$ cat config.mk
export PLATFORM = ihp-sg13g2
export DESIGN_NAME = imem_fetch_ctrl
export DESIGN_NICKNAME = d
export VERILOG_FILES = /design/src/rtl/imem_fetch_ctrl.sv
export SDC_FILE = /design/constraint.sdc
export NUM_CORES = 1
export LEC_CHECK = 0
export BUFFER_PORTS_ARGS = -buffer_cell sg13g2_buf_2
export CORE_ASPECT_RATIO = 0.6
export CORE_MARGIN = 24
export CORE_UTILIZATION = 52
export DETAILED_ROUTE_END_ITERATION = 8
export PLACE_DENSITY_LB_ADDON = 0.05
export SYNTH_ARGS = -nofsm -noshare
export SYNTH_HDL_FRONTEND = slang
export SYNTH_SLANG_ARGS = --single-unit
$ cat constraint.sdc
create_clock -name clk -period 1.3 [get_ports clk]
set_input_delay 0.13 -clock clk [delete_from_list [all_inputs] [get_ports clk]]
set_output_delay 0.13 -clock clk [all_outputs]
set_load 0.1 [all_outputs]
$ cat src/rtl/imem_fetch_ctrl.sv
// imem_fetch_ctrl: instruction-memory fetch controller.
// Takes the PC from the fetch stage, issues one read per PC over a valid/ready
// request channel, waits for the response, and hands the instruction to decode
// with a valid/ready handshake.
// It also holds the PC through pc_stall, flushes on redirect, and flags
// misaligned fetches.
// Optional build macro FETCH_TIMEOUT_EN adds a response watchdog.
// That watchdog faults with cause 2'b10 after TIMEOUT_CYCLES silent WAIT cycles.
module imem_fetch_ctrl #(
    parameter logic [31:0] NOP_INSTR      = 32'h0000_0013,
    parameter int unsigned TIMEOUT_CYCLES = 64
) (
    input  logic        clk,
    input  logic        reset,
    input  logic [31:0] address,
    input  logic        redirect,
    output logic        imem_req_valid,
    output logic [31:0] imem_req_addr,
    input  logic        imem_req_ready,
    input  logic        imem_rsp_valid,
    input  logic [31:0] imem_rsp_data,
    output logic [31:0] instr,
    output logic [31:0] instr_pc,
    output logic        instr_valid,
    input  logic        instr_ready,
    output logic        pc_stall,
    output logic        fetch_fault,
    output logic [1:0]  fault_cause
);

    typedef enum logic [2:0] {
        ST_IDLE,
        ST_REQ,
        ST_WAIT,
        ST_HOLD,
        ST_FAULT
    } state_t;

    localparam logic [1:0] CAUSE_NONE      = 2'b00;
    localparam logic [1:0] CAUSE_MISALIGN  = 2'b01;
`ifdef FETCH_TIMEOUT_EN
    localparam logic [1:0] CAUSE_TIMEOUT   = 2'b10;
    localparam logic [7:0] WDOG_LAST       = 8'(TIMEOUT_CYCLES - 1);
`endif

    // Reject a watchdog limit the 8-bit counter cannot represent.
    if (TIMEOUT_CYCLES < 2 || TIMEOUT_CYCLES > 255) begin : g_bad_timeout
        $error("imem_fetch_ctrl: TIMEOUT_CYCLES must be in 2..255");
    end

    state_t      state_q;
    logic [31:0] pc_q;
    logic [31:0] instr_q;
    logic [31:0] instr_pc_q;
    logic        instr_valid_q;
    logic        fetch_fault_q;
    logic [1:0]  fault_cause_q;
    logic        drop_q;        // in-flight response must be discarded
`ifdef FETCH_TIMEOUT_EN
    logic [7:0]  wdog_q;
`endif

    logic addr_aligned;
    logic handshake;

    assign addr_aligned = (address[1:0] == 2'b00);
    assign handshake    = instr_valid_q & instr_ready;

    // Request channel passes the live PC through while in REQ, so a redirect
    // that lands in REQ is picked up without any extra bookkeeping.
    assign imem_req_valid = (state_q == ST_REQ) && addr_aligned;
    assign imem_req_addr  = (state_q == ST_REQ) ? address : 32'h0;

    // The PC may advance only on the decode handshake edge.
    assign pc_stall = reset | ~handshake;

    assign instr       = instr_q;
    assign instr_pc    = instr_pc_q;
    assign instr_valid = instr_valid_q;
    assign fetch_fault = fetch_fault_q;
    assign fault_cause = fault_cause_q;

    // Fetch FSM with registered decode-side and fault outputs.
    // NOTE: all state here uses non-blocking assignments so every register
    // samples the values from before the edge, independent of statement order.
    always_ff @(posedge clk) begin
        if (reset) begin
            state_q       <= ST_IDLE;
            pc_q          <= 32'h0;
            instr_q       <= NOP_INSTR;
            instr_pc_q    <= 32'h0;
            instr_valid_q <= 1'b0;
            fetch_fault_q <= 1'b0;
            fault_cause_q <= CAUSE_NONE;
            drop_q        <= 1'b0;
`ifdef FETCH_TIMEOUT_EN
            wdog_q        <= 8'h0;
`endif
        end else begin
            case (state_q)
                ST_IDLE: begin
                    state_q <= ST_REQ;
                end

                ST_REQ: begin
                    if (!addr_aligned) begin
                        state_q       <= ST_FAULT;
                        fetch_fault_q <= 1'b1;
                        fault_cause_q <= CAUSE_MISALIGN;
                    end else if (imem_req_ready) begin
                        pc_q    <= address;
                        state_q <= ST_WAIT;
`ifdef FETCH_TIMEOUT_EN
                        wdog_q  <= 8'h0;
`endif
                    end
                end

                ST_WAIT: begin
                    if (imem_rsp_valid) begin
                        if (drop_q || redirect) begin
                            // Response belongs to a flushed PC: throw it away.
                            drop_q  <= 1'b0;
                            state_q <= ST_REQ;
                        end else begin
                            instr_q       <= imem_rsp_data;
                            instr_pc_q    <= pc_q;
                            instr_valid_q <= 1'b1;
                            state_q       <= ST_HOLD;
                        end
                    end else begin
                        if (redirect) begin
                            drop_q <= 1'b1;
                        end
`ifdef FETCH_TIMEOUT_EN
                        // Watchdog keeps running even while a drop is pending.
                        if (wdog_q == WDOG_LAST) begin
                            state_q       <= ST_FAULT;
                            fetch_fault_q <= 1'b1;
                            fault_cause_q <= CAUSE_TIMEOUT;
                            drop_q        <= 1'b0;
                        end else begin
                            wdog_q <= wdog_q + 8'd1;
                        end
`endif
                    end
                end

                ST_HOLD: begin
                    // A handshake takes priority over a simultaneous redirect.
                    if (instr_ready) begin
                        instr_valid_q <= 1'b0;
                        state_q       <= ST_REQ;
                    end else if (redirect) begin
                        instr_valid_q <= 1'b0;
                        instr_q       <= NOP_INSTR;
                        state_q       <= ST_REQ;
                    end
                end

                ST_FAULT: begin
                    if (redirect) begin
                        fetch_fault_q <= 1'b0;
                        fault_cause_q <= CAUSE_NONE;
                        state_q       <= ST_REQ;
                    end
                end

                default: begin
                    state_q <= ST_IDLE;
                end
            endcase
        end
    end

endmodule

$ cat ihp-sg13g2_excerpts/config.mk
# From ihp-sg13g2/config.mk (excerpt)
# The design's config.mk overrides what is set with ?=.
export DONT_USE_CELLS += \
sg13g2_lgcp_1 \
sg13g2_sighold \
sg13g2_slgcp_1 \
sg13g2_dfrbp_2
export MIN_ROUTING_LAYER    ?= Metal2
export MAX_ROUTING_LAYER    ?= Metal5
$ cat ihp-sg13g2_excerpts/tech.lef
# From ihp-sg13g2/lef/sg13g2_tech.lef (excerpt)
LAYER Metal1
  TYPE ROUTING ;
  DIRECTION HORIZONTAL ;
  PITCH 0.42 ;
  WIDTH 0.16 ;
END Metal1
LAYER Metal2
  TYPE ROUTING ;
  DIRECTION VERTICAL ;
  PITCH 0.48 ;
  WIDTH 0.20 ;
END Metal2
LAYER Metal3
  TYPE ROUTING ;
  DIRECTION HORIZONTAL ;
  PITCH 0.42 ;
  WIDTH 0.20 ;
END Metal3
LAYER Metal4
  TYPE ROUTING ;
  DIRECTION VERTICAL ;
  PITCH 0.48 ;
  WIDTH 0.20 ;
END Metal4
LAYER Metal5
  TYPE ROUTING ;
  DIRECTION HORIZONTAL ;
  PITCH 0.42 ;
  WIDTH 0.20 ;
END Metal5
# From ihp-sg13g2/lef/sg13g2_stdcell.lef (excerpt)
SITE CoreSite
  CLASS CORE ;
  SIZE 0.48 BY 3.78 ;
END CoreSite
$ cat ihp-sg13g2_excerpts/setRC.tcl
# From ihp-sg13g2/setRC.tcl (excerpt)
# kohm/um and pF/um, for estimates until the routed wires are extracted.
set_layer_rc -layer Metal2 -resistance 2.53519E-03 -capacitance 1.69121E-04
set_layer_rc -layer Metal3 -resistance 1.54329E-03 -capacitance 1.82832E-04
set_layer_rc -layer Metal4 -resistance 6.31424E-04 -capacitance 1.66454E-04
set_layer_rc -layer Metal5 -resistance 6.84051E-04 -capacitance 8.57431E-05
set_wire_rc -signal -resistance 2.07259E-03 -capacitance 1.73072E-04
set_wire_rc -clock -resistance 2.48603E-03 -capacitance 1.44812E-04
$ cat ihp-sg13g2_excerpts/cells.lib
/* Excerpt of the cell library that the flow read, with its values unchanged. Cells: for some kinds
   of gate, the type with the most total area after synthesis of run 1. It also covers part of the
   worst setup path after layout of run 1. Some of that path's arcs have their delay table, with
   only the index points near the path's slews and loads. Further tables are examples, with their
   first few index points only. Other cells, attributes and tables are omitted. */
/* ihp-sg13g2/lib/sg13g2_stdcell_typ_1p20V_25C.lib */
library (sg13g2_stdcell_typ_1p20V_25C) {
  delay_model : table_lookup;
  capacitive_load_unit (1,pf);
  leakage_power_unit : "1pW";
  time_unit : "1ns";
  voltage_unit : "1V";
  nom_temperature : 25;
  nom_voltage : 1.2;
  operating_conditions (sg13g2_stdcell_typ_1p20V_25C) {
    process : 1;
    temperature : 25;
    voltage : 1.2;
  }
  lu_table_template (TIMING_DELAY_7x7ds1) {
    variable_1 : input_net_transition;
    variable_2 : total_output_net_capacitance;
  }
  power_lut_template (passive_POWER_7x1ds1) {
    variable_1 : input_transition_time;
  }
  cell (sg13g2_a21oi_1) {
    area : 9.072;
    cell_leakage_power : 114.477;
    pin (Y) {
      direction : "output";
      function : "!((A1*A2)+B1)";
      max_capacitance : 0.3;
    }
    pin (A1) {
      direction : "input";
      capacitance : 0.00301392;
      rise_capacitance : 0.00298592;
      fall_capacitance : 0.00304192;
    }
    pin (A2) {
      direction : "input";
      capacitance : 0.00304949;
      rise_capacitance : 0.00309582;
      fall_capacitance : 0.00300316;
    }
    pin (B1) {
      direction : "input";
      capacitance : 0.00287829;
      rise_capacitance : 0.0029488;
      fall_capacitance : 0.00280779;
    }
  }
  cell (sg13g2_and2_2) {
    area : 10.8864;
    pin (X) {
      direction : "output";
      function : "(A*B)";
      max_capacitance : 0.6;
      timing () {
        related_pin : "B";
        timing_sense : positive_unate;
        timing_type : combinational;
        cell_rise (TIMING_DELAY_7x7ds1) {
          index_1 ("0.0186, 0.0966, 0.174");
          index_2 ("0.001, 0.0468");
          values ( \
            "0.0863817, 0.164218", \
            "0.119986, 0.198528", \
            "0.144608, 0.224905" \
          );
        }
      }
    }
    pin (A) {
      direction : "input";
      capacitance : 0.00253864;
      rise_capacitance : 0.00254264;
      fall_capacitance : 0.00253463;
    }
    pin (B) {
      direction : "input";
      capacitance : 0.00255322;
      rise_capacitance : 0.00261141;
      fall_capacitance : 0.00249503;
    }
  }
  cell (sg13g2_buf_16) {
    area : 45.36;
    pin (X) {
      direction : "output";
      function : "A";
      max_capacitance : 4.8;
      timing () {
        related_pin : "A";
        timing_sense : positive_unate;
        timing_type : combinational;
        cell_rise (TIMING_DELAY_7x7ds1) {
          index_1 ("0.0186, 0.0966");
          index_2 ("0.001, 0.3744");
          values ( \
            "0.0559696, 0.129942", \
            "0.09361, 0.168776" \
          );
        }
      }
    }
    pin (A) {
      direction : "input";
      capacitance : 0.0170499;
      rise_capacitance : 0.0173358;
      fall_capacitance : 0.016764;
    }
  }
  cell (sg13g2_buf_2) {
    area : 9.072;
    pin (X) {
      direction : "output";
      function : "A";
      max_capacitance : 0.6;
      timing () {
        related_pin : "A";
        timing_sense : positive_unate;
        timing_type : combinational;
        cell_rise (TIMING_DELAY_7x7ds1) {
          index_1 ("0.0186, 0.0966");
          index_2 ("0.001, 0.0468");
          values ( \
            "0.0560683, 0.126202", \
            "0.0935084, 0.164723" \
          );
        }
      }
    }
    pin (A) {
      direction : "input";
      capacitance : 0.00261926;
      rise_capacitance : 0.002663;
      fall_capacitance : 0.00257552;
    }
  }
  cell (sg13g2_buf_8) {
    area : 23.5872;
    pin (X) {
      direction : "output";
      function : "A";
      max_capacitance : 2.4;
      timing () {
        related_pin : "A";
        timing_sense : positive_unate;
        timing_type : combinational;
        cell_rise (TIMING_DELAY_7x7ds1) {
          index_1 ("0.0186, 0.0966");
          index_2 ("0.001, 0.1872");
          values ( \
            "0.0558704, 0.128711", \
            "0.0936785, 0.167695" \
          );
        }
      }
    }
    pin (A) {
      direction : "input";
      capacitance : 0.00856578;
      rise_capacitance : 0.00870885;
      fall_capacitance : 0.00842272;
    }
  }
  cell (sg13g2_dfrbpq_1) {
    area : 48.9888;
    cell_leakage_power : 510.516;
    pin (Q) {
      direction : "output";
      function : "IQ";
      max_capacitance : 0.3;
    }
    pin (CLK) {
      direction : "input";
      capacitance : 0.00276968;
      rise_capacitance : 0.00296935;
      fall_capacitance : 0.00253673;
      internal_power () {
        rise_power (passive_POWER_7x1ds1) {
          index_1 ("0.0186, 0.0966, 0.174");
          values ( \
            "0.0110468, 0.0106605, 0.0106869" \
          );
        }
      }
    }
    pin (D) {
      direction : "input";
      capacitance : 0.00141962;
      rise_capacitance : 0.00140953;
      fall_capacitance : 0.00142972;
    }
    pin (RESET_B) {
      direction : "input";
      capacitance : 0.00508666;
      rise_capacitance : 0.00509659;
      fall_capacitance : 0.00507838;
    }
    ff (IQ,IQN) {
      clear : "RESET_B'";
      clocked_on : "CLK";
      next_state : "D";
    }
  }
  cell (sg13g2_dfrbpq_2) {
    area : 50.8032;
    pin (Q) {
      direction : "output";
      function : "IQ";
      max_capacitance : 0.6;
      timing () {
        related_pin : "CLK";
        timing_sense : non_unate;
        timing_type : rising_edge;
        cell_fall (TIMING_DELAY_7x7ds1) {
          index_1 ("0.0186, 0.0966, 0.174");
          index_2 ("0.001, 0.0468, 0.078");
          values ( \
            "0.166796, 0.229169, 0.264228", \
            "0.204373, 0.266674, 0.301771", \
            "0.229688, 0.291984, 0.327085" \
          );
        }
      }
    }
    pin (CLK) {
      direction : "input";
      capacitance : 0.00277906;
      rise_capacitance : 0.00297907;
      fall_capacitance : 0.00254571;
    }
    pin (D) {
      direction : "input";
      capacitance : 0.00142328;
      rise_capacitance : 0.00141333;
      fall_capacitance : 0.00143324;
    }
    pin (RESET_B) {
      direction : "input";
      capacitance : 0.00513072;
      rise_capacitance : 0.00514108;
      fall_capacitance : 0.00512209;
    }
    ff (IQ,IQN) {
      clear : "RESET_B'";
      clocked_on : "CLK";
      next_state : "D";
    }
  }
  cell (sg13g2_nand2_1) {
    area : 7.2576;
    cell_leakage_power : 81.2456;
    pin (Y) {
      direction : "output";
      function : "!(A*B)";
      max_capacitance : 0.3;
    }
    pin (A) {
      direction : "input";
      capacitance : 0.00288593;
      rise_capacitance : 0.00292764;
      fall_capacitance : 0.00284422;
    }
    pin (B) {
      direction : "input";
      capacitance : 0.00297812;
      rise_capacitance : 0.00309603;
      fall_capacitance : 0.0028602;
    }
  }
  cell (sg13g2_nand2b_2) {
    area : 14.5152;
    pin (Y) {
      direction : "output";
      function : "!(!A_N*B)";
      max_capacitance : 0.6;
      timing () {
        related_pin : "A_N";
        timing_sense : positive_unate;
        timing_type : combinational;
        cell_fall (TIMING_DELAY_7x7ds1) {
          index_1 ("0.0186, 0.0966, 0.174");
          index_2 ("0.001, 0.0468, 0.078");
          values ( \
            "0.0842136, 0.188233, 0.254974", \
            "0.122387, 0.226631, 0.293458", \
            "0.148539, 0.254066, 0.320917" \
          );
        }
      }
    }
    pin (A_N) {
      direction : "input";
      capacitance : 0.00219968;
      rise_capacitance : 0.00223209;
      fall_capacitance : 0.00216728;
    }
    pin (B) {
      direction : "input";
      capacitance : 0.00561566;
      rise_capacitance : 0.00570838;
      fall_capacitance : 0.00552294;
    }
  }
  cell (sg13g2_nor2_2) {
    area : 10.8864;
    pin (Y) {
      direction : "output";
      function : "!(A+B)";
      max_capacitance : 0.3;
      timing () {
        related_pin : "A";
        timing_sense : negative_unate;
        timing_type : combinational;
        cell_rise (TIMING_DELAY_7x7ds1) {
          index_1 ("0.0186, 0.0966, 0.174");
          index_2 ("0.001, 0.0234");
          values ( \
            "0.0393946, 0.106203", \
            "0.0627281, 0.136898", \
            "0.0745904, 0.16073" \
          );
        }
      }
    }
    pin (A) {
      direction : "input";
      capacitance : 0.00580332;
      rise_capacitance : 0.0057576;
      fall_capacitance : 0.00584904;
    }
    pin (B) {
      direction : "input";
      capacitance : 0.00560432;
      rise_capacitance : 0.00575112;
      fall_capacitance : 0.00545751;
    }
  }
}
# == Cells and area after synthesis of run 1, for the excerpt's cell types ==
# synth_cells_by_type
lib_cell,n,total_area_um2
dfrbpq_1,102,4996.9
nand2_1,126,914.5
a21oi_1,69,626.0
buf_8,16,377.4
buf_2,9,81.6
other types (21),191,1752.6
all cells,513,8749.0

# == Cell delays on the worst setup path of the routed design of run 1 ==
# With extracted wires. A load is pins plus wire; the timer also models wire resistance, so a delay can differ from the table's value at that load.
# layout_launch
kind,register to output
launch_clk_at_ns,0.2950
# layout_path_arcs
lib_cell,pins,edge_in_out,wire_delay_in_ns,input_slew_ns,output_load_pF,cell_delay_ns,t_out_ns
dfrbpq_2,CLK -> Q,rise -> fall,0.0000,0.0295,0.0168,0.1935,0.4885
nand2b_2,A_N -> Y,fall -> fall,0.0002,0.0386,0.0141,0.1236,0.6123
nor2_2,A -> Y,fall -> rise,0.0002,0.0557,0.0142,0.0920,0.7045
buf_2,A -> X,rise -> rise,0.0001,0.0760,0.0211,0.1146,0.8192
buf_8,A -> X,rise -> rise,0.0002,0.0542,0.0306,0.0846,0.9040
and2_2,B -> X,rise -> rise,0.0007,0.0294,0.0194,0.1221,1.0267
buf_16,A -> X,rise -> rise,0.0003,0.0554,0.1041,0.0935,1.1205
# layout_path_end
arrival_ns,1.1222
required_time_ns,1.1700
path_slack_ns,0.0478

==> results.py, run 1 <==
metrics = {
    "outcome": {
        "status": "complete, but fails checks",
        "violations": "max-fanout violations",
    },
    "grt": {
        "grt_start_max_net_pins": 17,
        "grt_pass1_wl_mm": 34.9,
        "first_global_vias": 4807,
        "track_usage_pct": 9.76,
        "grt.overflow.total": 0,
        "antenna_found_initial": 0,
    },
    "timing": {
        "tightestPinTransition_ps": 235,
        "fmax_mhz": 799,
        "finalCriticalPeriod_ps": 1250,
        "drv_fanout": 1,
        "grt_setup_unrepaired": "true",
        "hold_viol": 0,
        "slew-limit-headroom_pct": 90.6,
        "setup_viol": 0,
        "finalCritPeriodShare_pct": 96.3,
        "maxSlewViolCount": 0,
        "setup_tns_ps": 0,
        "whs_ps": 16.4,
        "skew_ps": 6.38,
    },
    "clocking": {
        "cts-buffers-inserted": 17,
        "cts_sinks": 102,
        "cts_tree": "built",
        "h-tree-depth": 4,
        "clkTransAtPathRegs_ps": 30,
        "cts_root_buf": "buf_8",
        "cts_buffer_depth": 2,
        "clock_latency_ps": 300,
    },
    "route": {
        "ant_nets": 0,
        "wl_metal3_mm": 9.32,
        "wl_metal2_mm": 13.3,
        "metal4_length_um": 961,
        "vias_per_cell": 5.41,
        "drcViolationCount": 0,
        "drt_iter0_drc": 326,
        "drtPass1Iterations": 4,
        "dr_total_vias": 4727,
        "wl_mm": 23.6,
        "wl_per_cell_um": 27.0,
    },
    "worst_setup_path": {
        "crit_path_max_fanout": 7,
        "end_kind": "output port",
        "arrival_ps": 1120,
        "r2r-start": "state_q[0]$_SDFFE_PP0P_",
        "start_kind": "register",
        "max_stage_delay_ps": 190,
        "path_class": "reg -> out",
        "required_ps": 1170,
        "critPathSlowestCell": "dfrbpq_2",
        "ff2ff_setup_slack_ps": 60,
        "critical_path.cell_chain": "nand2b_2 > nor2_2 > buf_2 > buf_8 > and2_2 > buf_16",
        "reg2reg_depth": 8,
        "r2r-end": "instr[27]$_SDFFE_PP0P_",
    },
    "logic_synthesis": {
        "synth_area_um2": 8750,
        "yosysSeqAreaShare_pct": 57.1,
        "yosysUniqueCellTypes": 26,
        "synth_cells": 513,
        "synth_seq_cells": 102,
        "synth_top_area_share_pct": 57.1,
        "ys_top_cells_by_area": "dfrbpq_1 (57%), nand2_1 (10%), a21oi_1 (7.2%)",
        "syn_area_per_cell_um2": 17.1,
        "ys_warn_count": 1,
        "yosysTopAreaCell": "dfrbpq_1",
    },
    "floorplanning": {
        "fp.dieW_um": 215,
        "rows": 25,
        "taps": 0,
        "core_area_um2": 15800,
        "io_pins": 172,
        "die-area_um2": 32000,
        "initial_core_util_pct": 55.4,
        "fp.dieH_um": 148,
    },
    "final_layout": {
        "drive_gt1_share_pct": 29.6,
        "syn_to_final_growth_pct": 57.7,
        "final_nets": 935,
        "insertedDiodeCount": 0,
    },
    "hold_path": {
        "holdPathStages": 3,
        "hold_path_class": "in -> reg",
        "hold_end": "instr[20]$_SDFFE_PP0P_",
        "hold_path_startpoint": "imem_rsp_data[20]",
    },
    "place": {
        "place_congestion": 0.550,
        "io_buffers": 170,
        "dpl.hpwl_mm": 17.9,
    },
    "power": {
        "leakage_nw": 280,
        "ir_worst_vdd_uv": 31900,
        "powerDensity_nw_per_um2": 608,
    },
    "run": {
        "drv_cap": 0,
    },
}
cell type report:
type                    instances  area [um2]
flip-flops and latches        102        5000
tie cells                     103         748
clock buffers                  17         749
multi-input cells             362        3170
inverters                       3        16.3
clock inverters                10        54.4
fillers                       492        1990
repair buffers                276        4050
cell usage in the layout (no fill, tap or decap), types with 2 or more instances in the layout:
| cell type | count |
|---|---|
| a22oi_1 | 2 |
| and2_1 | 5 |
| or2_1 | 3 |
| o21ai_1 | 31 |
| nor2_1 | 6 |
| dfrbpq_2 | 4 |
| buf_2 | 146 |
| nand2_1 | 125 |
| buf_16 | 48 |
| a221oi_1 | 3 |
| tiehi | 102 |
| buf_8 | 15 |
| buf_1 | 46 |
| inv_1 | 13 |
| dlygate4sd3_1 | 31 |
| and2_2 | 30 |
| buf_4 | 7 |
| nand2b_1 | 33 |
| nand3_1 | 29 |
| and4_2 | 2 |
| nor3_1 | 7 |
| a21oi_1 | 69 |
| dfrbpq_1 | 98 |
| nand4_1 | 2 |
| nand3b_1 | 2 |
| nor2b_1 | 6 |
synthesized netlist by cell type (all sizes together):
master  count
o21ai      31
and2       35
nor4        1
tiehi       1
nand4       2
tielo       1
and4        2
nand2     126
nor3        8
a221oi      3
a21oi      70
buf        44
dfrbpq    102
nand3b      2
a22oi       2
nand2b     34
nand3      29
nor2b       7
inv         3
nor2        7
or2         3
cell families after synthesis:
logic type / Yosys count / synth area share, %
AND/OR/NAND/NOR: 256 / 24.1
AO/OA/AOI/OAI: 106 / 11.3
flip-flops: 102 / 57.1
buffers and inverters: 47 / 7.34
other: 2 / 0.166
worst max-delay path by stage:
stage                                        from                      end  slack [ps]  cells after the start
after detailed placement  state_q[0]$_SDFFE_PP0P_         imem_req_addr[6]         -20                      6
after global placement    state_q[0]$_SDFFE_PP0P_         imem_req_addr[4]          70                      6
after CTS                 state_q[2]$_SDFFE_PP0P_         imem_req_addr[4]        -0.6                      6
final                     state_q[2]$_SDFFE_PP0P_        imem_req_addr[13]          50                      6
after global routing      state_q[2]$_SDFFE_PP0P_        imem_req_addr[19]         -50                      6
after floorplan           state_q[0]$_SDFFE_PP0P_  state_q[1]$_SDFFE_PP0P_          40                      5
report_power, final:
part           switching [mW]  internal, mW
Clock                   0.930          1.86
Sequential             0.0170          4.29
Combinational           0.682         0.603
Total                    1.63          6.76
state kept, by name, indices dropped and copies added, names as in the netlist:
signal and cells:
instr 32, fault_cause 1, instr_pc 32, instr_valid 1, pc_q 32, drop_q 1
state_q 3
worst max-delay path, delay by kind of cell (launching register included):
kind / cells / cell delay [ps]
buf+inv: 3 / 280
simple gates: 3 / 330
flops: 1 / 190
metrics by stage:
stage | setup slack [ps] | utilization [%] | power, mW | area [um2] | cells
floorplan | 43.8 | - | 4.94 | 9490 | 614
global placement | 73.7 | 77.0 | 5.43 | 12200 | 807
detailed placement | -21.3 | 77.0 | 5.45 | 12200 | 807
CTS | -0.596 | 85.6 | 8.35 | 13500 | 863
global route | -48.7 | 87.4 | 8.60 | 13800 | 873
finish | 47.8 | 87.4 | 8.39 | 13800 | 873
per-layer routing:
metal / track usage (%) / vias up / part of all wire [%]
Metal5: 0 / - / 0
Metal4: 0.461 / 0 / 4.1
Metal3: 13.8 / 157 / 40
Metal2: 26.2 / 2190 / 56
Metal1: - / 2380 / -
timing repair:
item                                   CTS  global route
resized for setup                       43            21
hold buffers                            24             7
setup endpoints to repair               33            47
setup buffers                            5             3
gates cloned                             0             0
pin swaps                                1            23
endpoints found under the hold margin   24             7
Note: power is estimated with default switching activity, not from simulation.
==> run 2, diff against run 1 <==
Settings changed: CORE_ASPECT_RATIO 0.6 to unset, CORE_UTILIZATION 52 to 41, MAX_ROUTING_LAYER set to Metal4.
==> results.py, run 2 (synthesis results as in run 1) <==
metrics = {
    "grt": {
        "first_global_vias": 4731,
        "antenna_found_initial": 0,
        "grt_pass1_wl_mm": 31.7,
        "grt_start_max_net_pins": 17,
        "track_usage_pct": 10.4,
        "grt.overflow.total": 0,
    },
    "timing": {
        "setup_viol": 0,
        "skew_ps": 3.94,
        "maxSlewViolCount": 0,
        "finalCriticalPeriod_ps": 1250,
        "hold_viol": 0,
        "drv_fanout": 1,
        "fmax_mhz": 800,
        "finalCritPeriodShare_pct": 96.2,
        "tightestPinTransition_ps": 283,
        "slew-limit-headroom_pct": 88.7,
        "grt_setup_unrepaired": "true",
        "fin_ws_ps": 49.7,
    },
    "worst_setup_path": {
        "start_kind": "register",
        "r2r-end": "instr[21]$_SDFFE_PP0P_",
        "reg2reg_depth": 7,
        "path_class": "reg -> out",
        "required_ps": 1170,
        "r2r-start": "state_q[2]$_SDFFE_PP0P_",
        "end_kind": "output port",
        "arrival_ps": 1120,
        "ff2ff_setup_slack_ps": 90,
        "crit_path_max_fanout": 8,
    },
    "route": {
        "drt_iter0_drc": 164,
        "drtPass1Iterations": 4,
        "wl_mm": 20.9,
        "vias_per_cell": 4.99,
        "dr_total_vias": 4349,
        "drcViolationCount": 0,
        "wl_per_cell_um": 23.9,
        "ant_nets": 0,
    },
    "place": {
        "dpl.hpwl_mm": 16.7,
        "place_congestion": 0.659,
        "io_buffers": 170,
        "dp_slack_ps": 60.1,
    },
    "run": {
        "drv_cap": 0,
    },
    "power": {
        "powerDensity_nw_per_um2": 609,
        "leakage_nw": 552,
        "total_power_mw": 8.33,
        "ir_worst_vdd_uv": 17000,
    },
    "hold_path": {
        "hold_path_class": "in -> reg",
        "hold_end": "pc_q[27]$_SDFFE_PP0P_",
        "hold_path_startpoint": "address[27]",
        "holdPathStages": 3,
    },
    "floorplanning": {
        "taps": 0,
        "fp.dieH_um": 194,
        "rows": 37,
        "fp.dieW_um": 194,
        "die-area_um2": 37700,
        "initial_core_util_pct": 42.9,
        "core_area_um2": 20400,
        "io_pins": 172,
    },
    "final_layout": {
        "fin_util_pct": 67.0,
        "final_common_cell": "buf_2",
        "final_nets": 934,
        "drive_gt1_share_pct": 28.0,
        "syn_to_final_growth_pct": 56.2,
        "layout_common_cells": "buf_2 (147), nand2_1 (126), tiehi (102)",
        "n_fill_cell": 960,
        "insertedDiodeCount": 0,
    },
    "clocking": {
        "cts_buffer_depth": 2,
        "clkTransAtPathRegs_ps": 30,
        "cts_tree": "built",
        "cts-buffers-inserted": 17,
        "h-tree-depth": 4,
        "cts_root_buf": "buf_8",
        "clock_latency_ps": 300,
        "cts_sinks": 102,
    },
    "outcome": {
        "violations": "max-fanout violations",
        "status": "complete, but fails checks",
    },
}
## run 2: layer usage
layer / vias to the layer above / global-route usage [%] / wire, um
Metal5: - / - / 0
Metal3: 52 / 12.0 / 9160
Metal4: 0 / 0 / 277
Metal2: 1918 / 18.8 / 11400
Metal1: 2379 / - / -
## run 2: cell type report
cell class,instances,area [um2],area share [%]
Tie cell,103,748,5.47
Timing Repair Buffer,275,3940,28.8
Clock inverter,10,54.4,0.398
Multi-Input combinational cell,362,3160,23.1
Sequential cell,102,5000,36.6
Clock buffer,17,749,5.48
Inverter,3,16.3,0.119
## run 2: worst max-delay path by stage
stage | from | to | slack [ps]
after global placement | state_q[0]$_SDFFE_PP0P_ | instr[31]$_SDFFE_PP0P_ | 100
after CTS | state_q[2]$_SDFFE_PP0P_ | imem_req_addr[23] | -1
after detailed placement | state_q[0]$_SDFFE_PP0P_ | instr[9]$_SDFFE_PP0P_ | 60
final | state_q[2]$_SDFFE_PP0P_ | imem_req_addr[1] | 50
after global routing | state_q[2]$_SDFFE_PP0P_ | imem_req_addr[16] | -30
after floorplan | state_q[0]$_SDFFE_PP0P_ | state_q[1]$_SDFFE_PP0P_ | 40
## run 2: through the flow
stage	hold slack, ps	cell area [um2]	TNS (ps)	instances
6_report	11.0	13700	0	872
5_1_grt	0.0206	13700	-664	872
4_1_cts	0.214	13600	-1.17	869
3_5_place_dp	268	12100	0	807
3_3_place_gp	270	12100	0	807
2_1_floorplan	229	9490	0	614
## run 2: critical path: stages, from the launching register on
cell	delay (ps)
dfrbpq_2	200
nand2b_2	120
nor2_2	90
buf_2	110
buf_8	80
and2_2	120
buf_16	90
## run 2: power by group
| part | total, mW | switching [mW] | internal, mW |
|---|---|---|---|
| Combinational | 1.22 | 0.654 | 0.567 |
| Clock | 2.80 | 0.932 | 1.86 |
| Sequential | 4.31 | 0.0193 | 4.29 |
## run 2: what timing repair did
| action | 4_1_cts | 5_1_grt |
|---|---|---|
| resized for setup | 36 | 8 |
| setup buffers | 1 | 2 |
| hold endpoints to repair | 34 | 1 |
| pin swaps | 0 | 13 |
| hold buffers | 34 | 1 |
| setup endpoints to repair | 32 | 28 |
==> run 3, diff against run 2 <==
Settings changed: CORE_UTILIZATION 41 to 52.
==> results.py, run 3 (synthesis results as in run 1) <==
metrics = {
    "grt": {
        "track_usage_pct": 13.5,
        "grt_start_max_net_pins": 17,
        "first_global_vias": 4847,
        "grt.overflow.total": 0,
        "antenna_found_initial": 0,
        "grt_pass1_wl_mm": 34.5,
    },
    "power": {
        "p_seq_share_pct": 58.3,
        "ir_worst_vdd_uv": 7120,
        "p_int_mw": 5.89,
        "switching_share_pct": 20.2,
        "p_clk_share_pct": 24.2,
        "leakage_nw": 293,
        "p_comb_share_pct": 17.6,
        "total_power_mw": 7.37,
        "switchingPower_mw": 1.49,
        "powerDensity_nw_per_um2": 534,
    },
    "worst_setup_path": {
        "crit_path_max_fanout": 8,
        "arrival_ps": 1140,
        "required_ps": 1170,
        "ff2ff_setup_slack_ps": 60,
        "end_kind": "output port",
        "path_class": "reg -> out",
        "start_kind": "register",
        "reg2reg_depth": 8,
    },
    "timing": {
        "grt_setup_unrepaired": "true",
        "hold_viol": 0,
        "setup_viol": 0,
        "setup_tns_ps": 0,
        "drv_fanout": 1,
        "tightestPinTransition_ps": 233,
        "skew_ps": 8.39,
        "fmax_mhz": 784,
        "slew-limit-headroom_pct": 90.7,
        "finalCriticalPeriod_ps": 1270,
        "maxSlewViolCount": 0,
        "finalCritPeriodShare_pct": 98.1,
    },
    "place": {
        "dpl.hpwl_mm": 17.3,
        "io_buffers": 170,
        "place_congestion": 0.687,
        "placed_cells": 806,
    },
    "floorplanning": {
        "core_area_um2": 16200,
        "fp.dieH_um": 178,
        "die-area_um2": 31600,
        "rows": 33,
        "io_pins": 172,
        "initial_core_util_pct": 54.1,
        "fp.dieW_um": 178,
        "taps": 0,
    },
    "clocking": {
        "h-tree-depth": 4,
        "cts-buffers-inserted": 17,
        "cts_tree": "built",
        "cts_root_buf": "buf_4",
        "clock_latency_ps": 340,
        "cts_sinks": 102,
        "clkTransAtPathRegs_ps": 40,
        "cts_buffer_depth": 2,
    },
    "route": {
        "wl_per_cell_um": 25.2,
        "dr_total_vias": 4693,
        "drt_iter0_drc": 346,
        "ant_nets": 0,
        "drcViolationCount": 0,
        "wl_mm": 22.9,
        "vias_per_cell": 5.17,
        "drtPass1Iterations": 4,
    },
    "hold_path": {
        "holdPathStages": 3,
        "hold_path_class": "in -> reg",
    },
    "final_layout": {
        "fin_cells": 908,
        "final_common_cell": "buf_2",
        "final_nets": 965,
        "drive_gt1_share_pct": 27.8,
        "layout_common_cells": "buf_2 (148), nand2_1 (126), tiehi (102)",
        "insertedDiodeCount": 0,
        "syn_to_final_growth_pct": 57.8,
    },
    "run": {
        "drv_cap": 0,
    },
    "outcome": {
        "status": "complete, but fails checks",
        "violations": "max-fanout violations",
    },
}
[run 3: changes by cell type in the layout (fill, tap and decap cells not counted), moves of 7 or more]
cell / previous run / this run
dlygate4sd3_1: 35 / 61
buf_16: 46 / 28
buf_8: 12 / 30
buf_1: 47 / 54
[run 3: final timing paths]
| check | startpoint | end |
|---|---|---|
| max reg2reg | state_q[2]$_SDFFE_PP0P_ | instr[31]$_SDFFE_PP0P_ |
| min reg2reg | pc_q[0]$_SDFFE_PP0P_ | pc_q[0]$_SDFFE_PP0P_ |
| min | address[20] | pc_q[20]$_SDFFE_PP0P_ |
| max | state_q[2]$_SDFFE_PP0P_ | imem_req_addr[15] |
[run 3: area by class of cell]
type                            instances  area [um2]
Multi-Input combinational cell        362        3170
Fill cell                             539        2360
Clock inverter                         10        54.4
Timing Repair Buffer                  306        4380
Clock buffer                           22         428
Sequential cell                       102        5000
Tie cell                              103         748
Inverter                                3        18.1
[run 3: critical path, stage by stage, from the launching register on]
cell	delay [ps]
dfrbpq_2	190
nand2b_2	110
nor2_2	80
buf_8	110
buf_8	80
and2_2	120
buf_16	100
[run 3: what timing repair did]
action                                 in CTS  in global routing
setup buffers                               3                  6
pin swaps                                  14                 10
endpoints found under the hold margin      59                  2
setup endpoints to repair                  33                111
resized for setup                          39                 25
hold buffers                               59                  2
[run 3: layer usage]
| layer | vias up | part of all wire, % | wire [um] | GRT usage, % |
|---|---|---|---|---|
| Metal4 | 0 | 3.7 | 838 | 0.258 |
| Metal5 | - | 0 | 0 | - |
| Metal3 | 119 | 41 | 9360 | 14.5 |
| Metal2 | 2132 | 55 | 12600 | 25.3 |
| Metal1 | 2442 | - | - | - |
[run 3: power by group through the flow]
stage | registers (mW) | clock network, mW | logic [mW]
3_5_place_dp | 4.35 | 0 | 1.08
2_1_floorplan | 4.39 | 0 | 0.554
4_1_cts | 4.29 | 1.82 | 1.25
6_report | 4.30 | 1.78 | 1.30
3_3_place_gp | 4.34 | 0 | 1.07
5_1_grt | 4.29 | 1.93 | 1.35
[run 3: metrics by stage]
step	setup slack [ps]	hold slack (ps)	cell area [um2]	utilization, %
6_report	25.1	11.5	13800	85.4
2_1_floorplan	43.8	229	9490	-
5_1_grt	-73.8	9.99	13800	85.4
4_1_cts	-28.9	3.66	13600	84.2
3_3_place_gp	93.7	264	12000	74.3
3_5_place_dp	53.1	272	12000	74.3
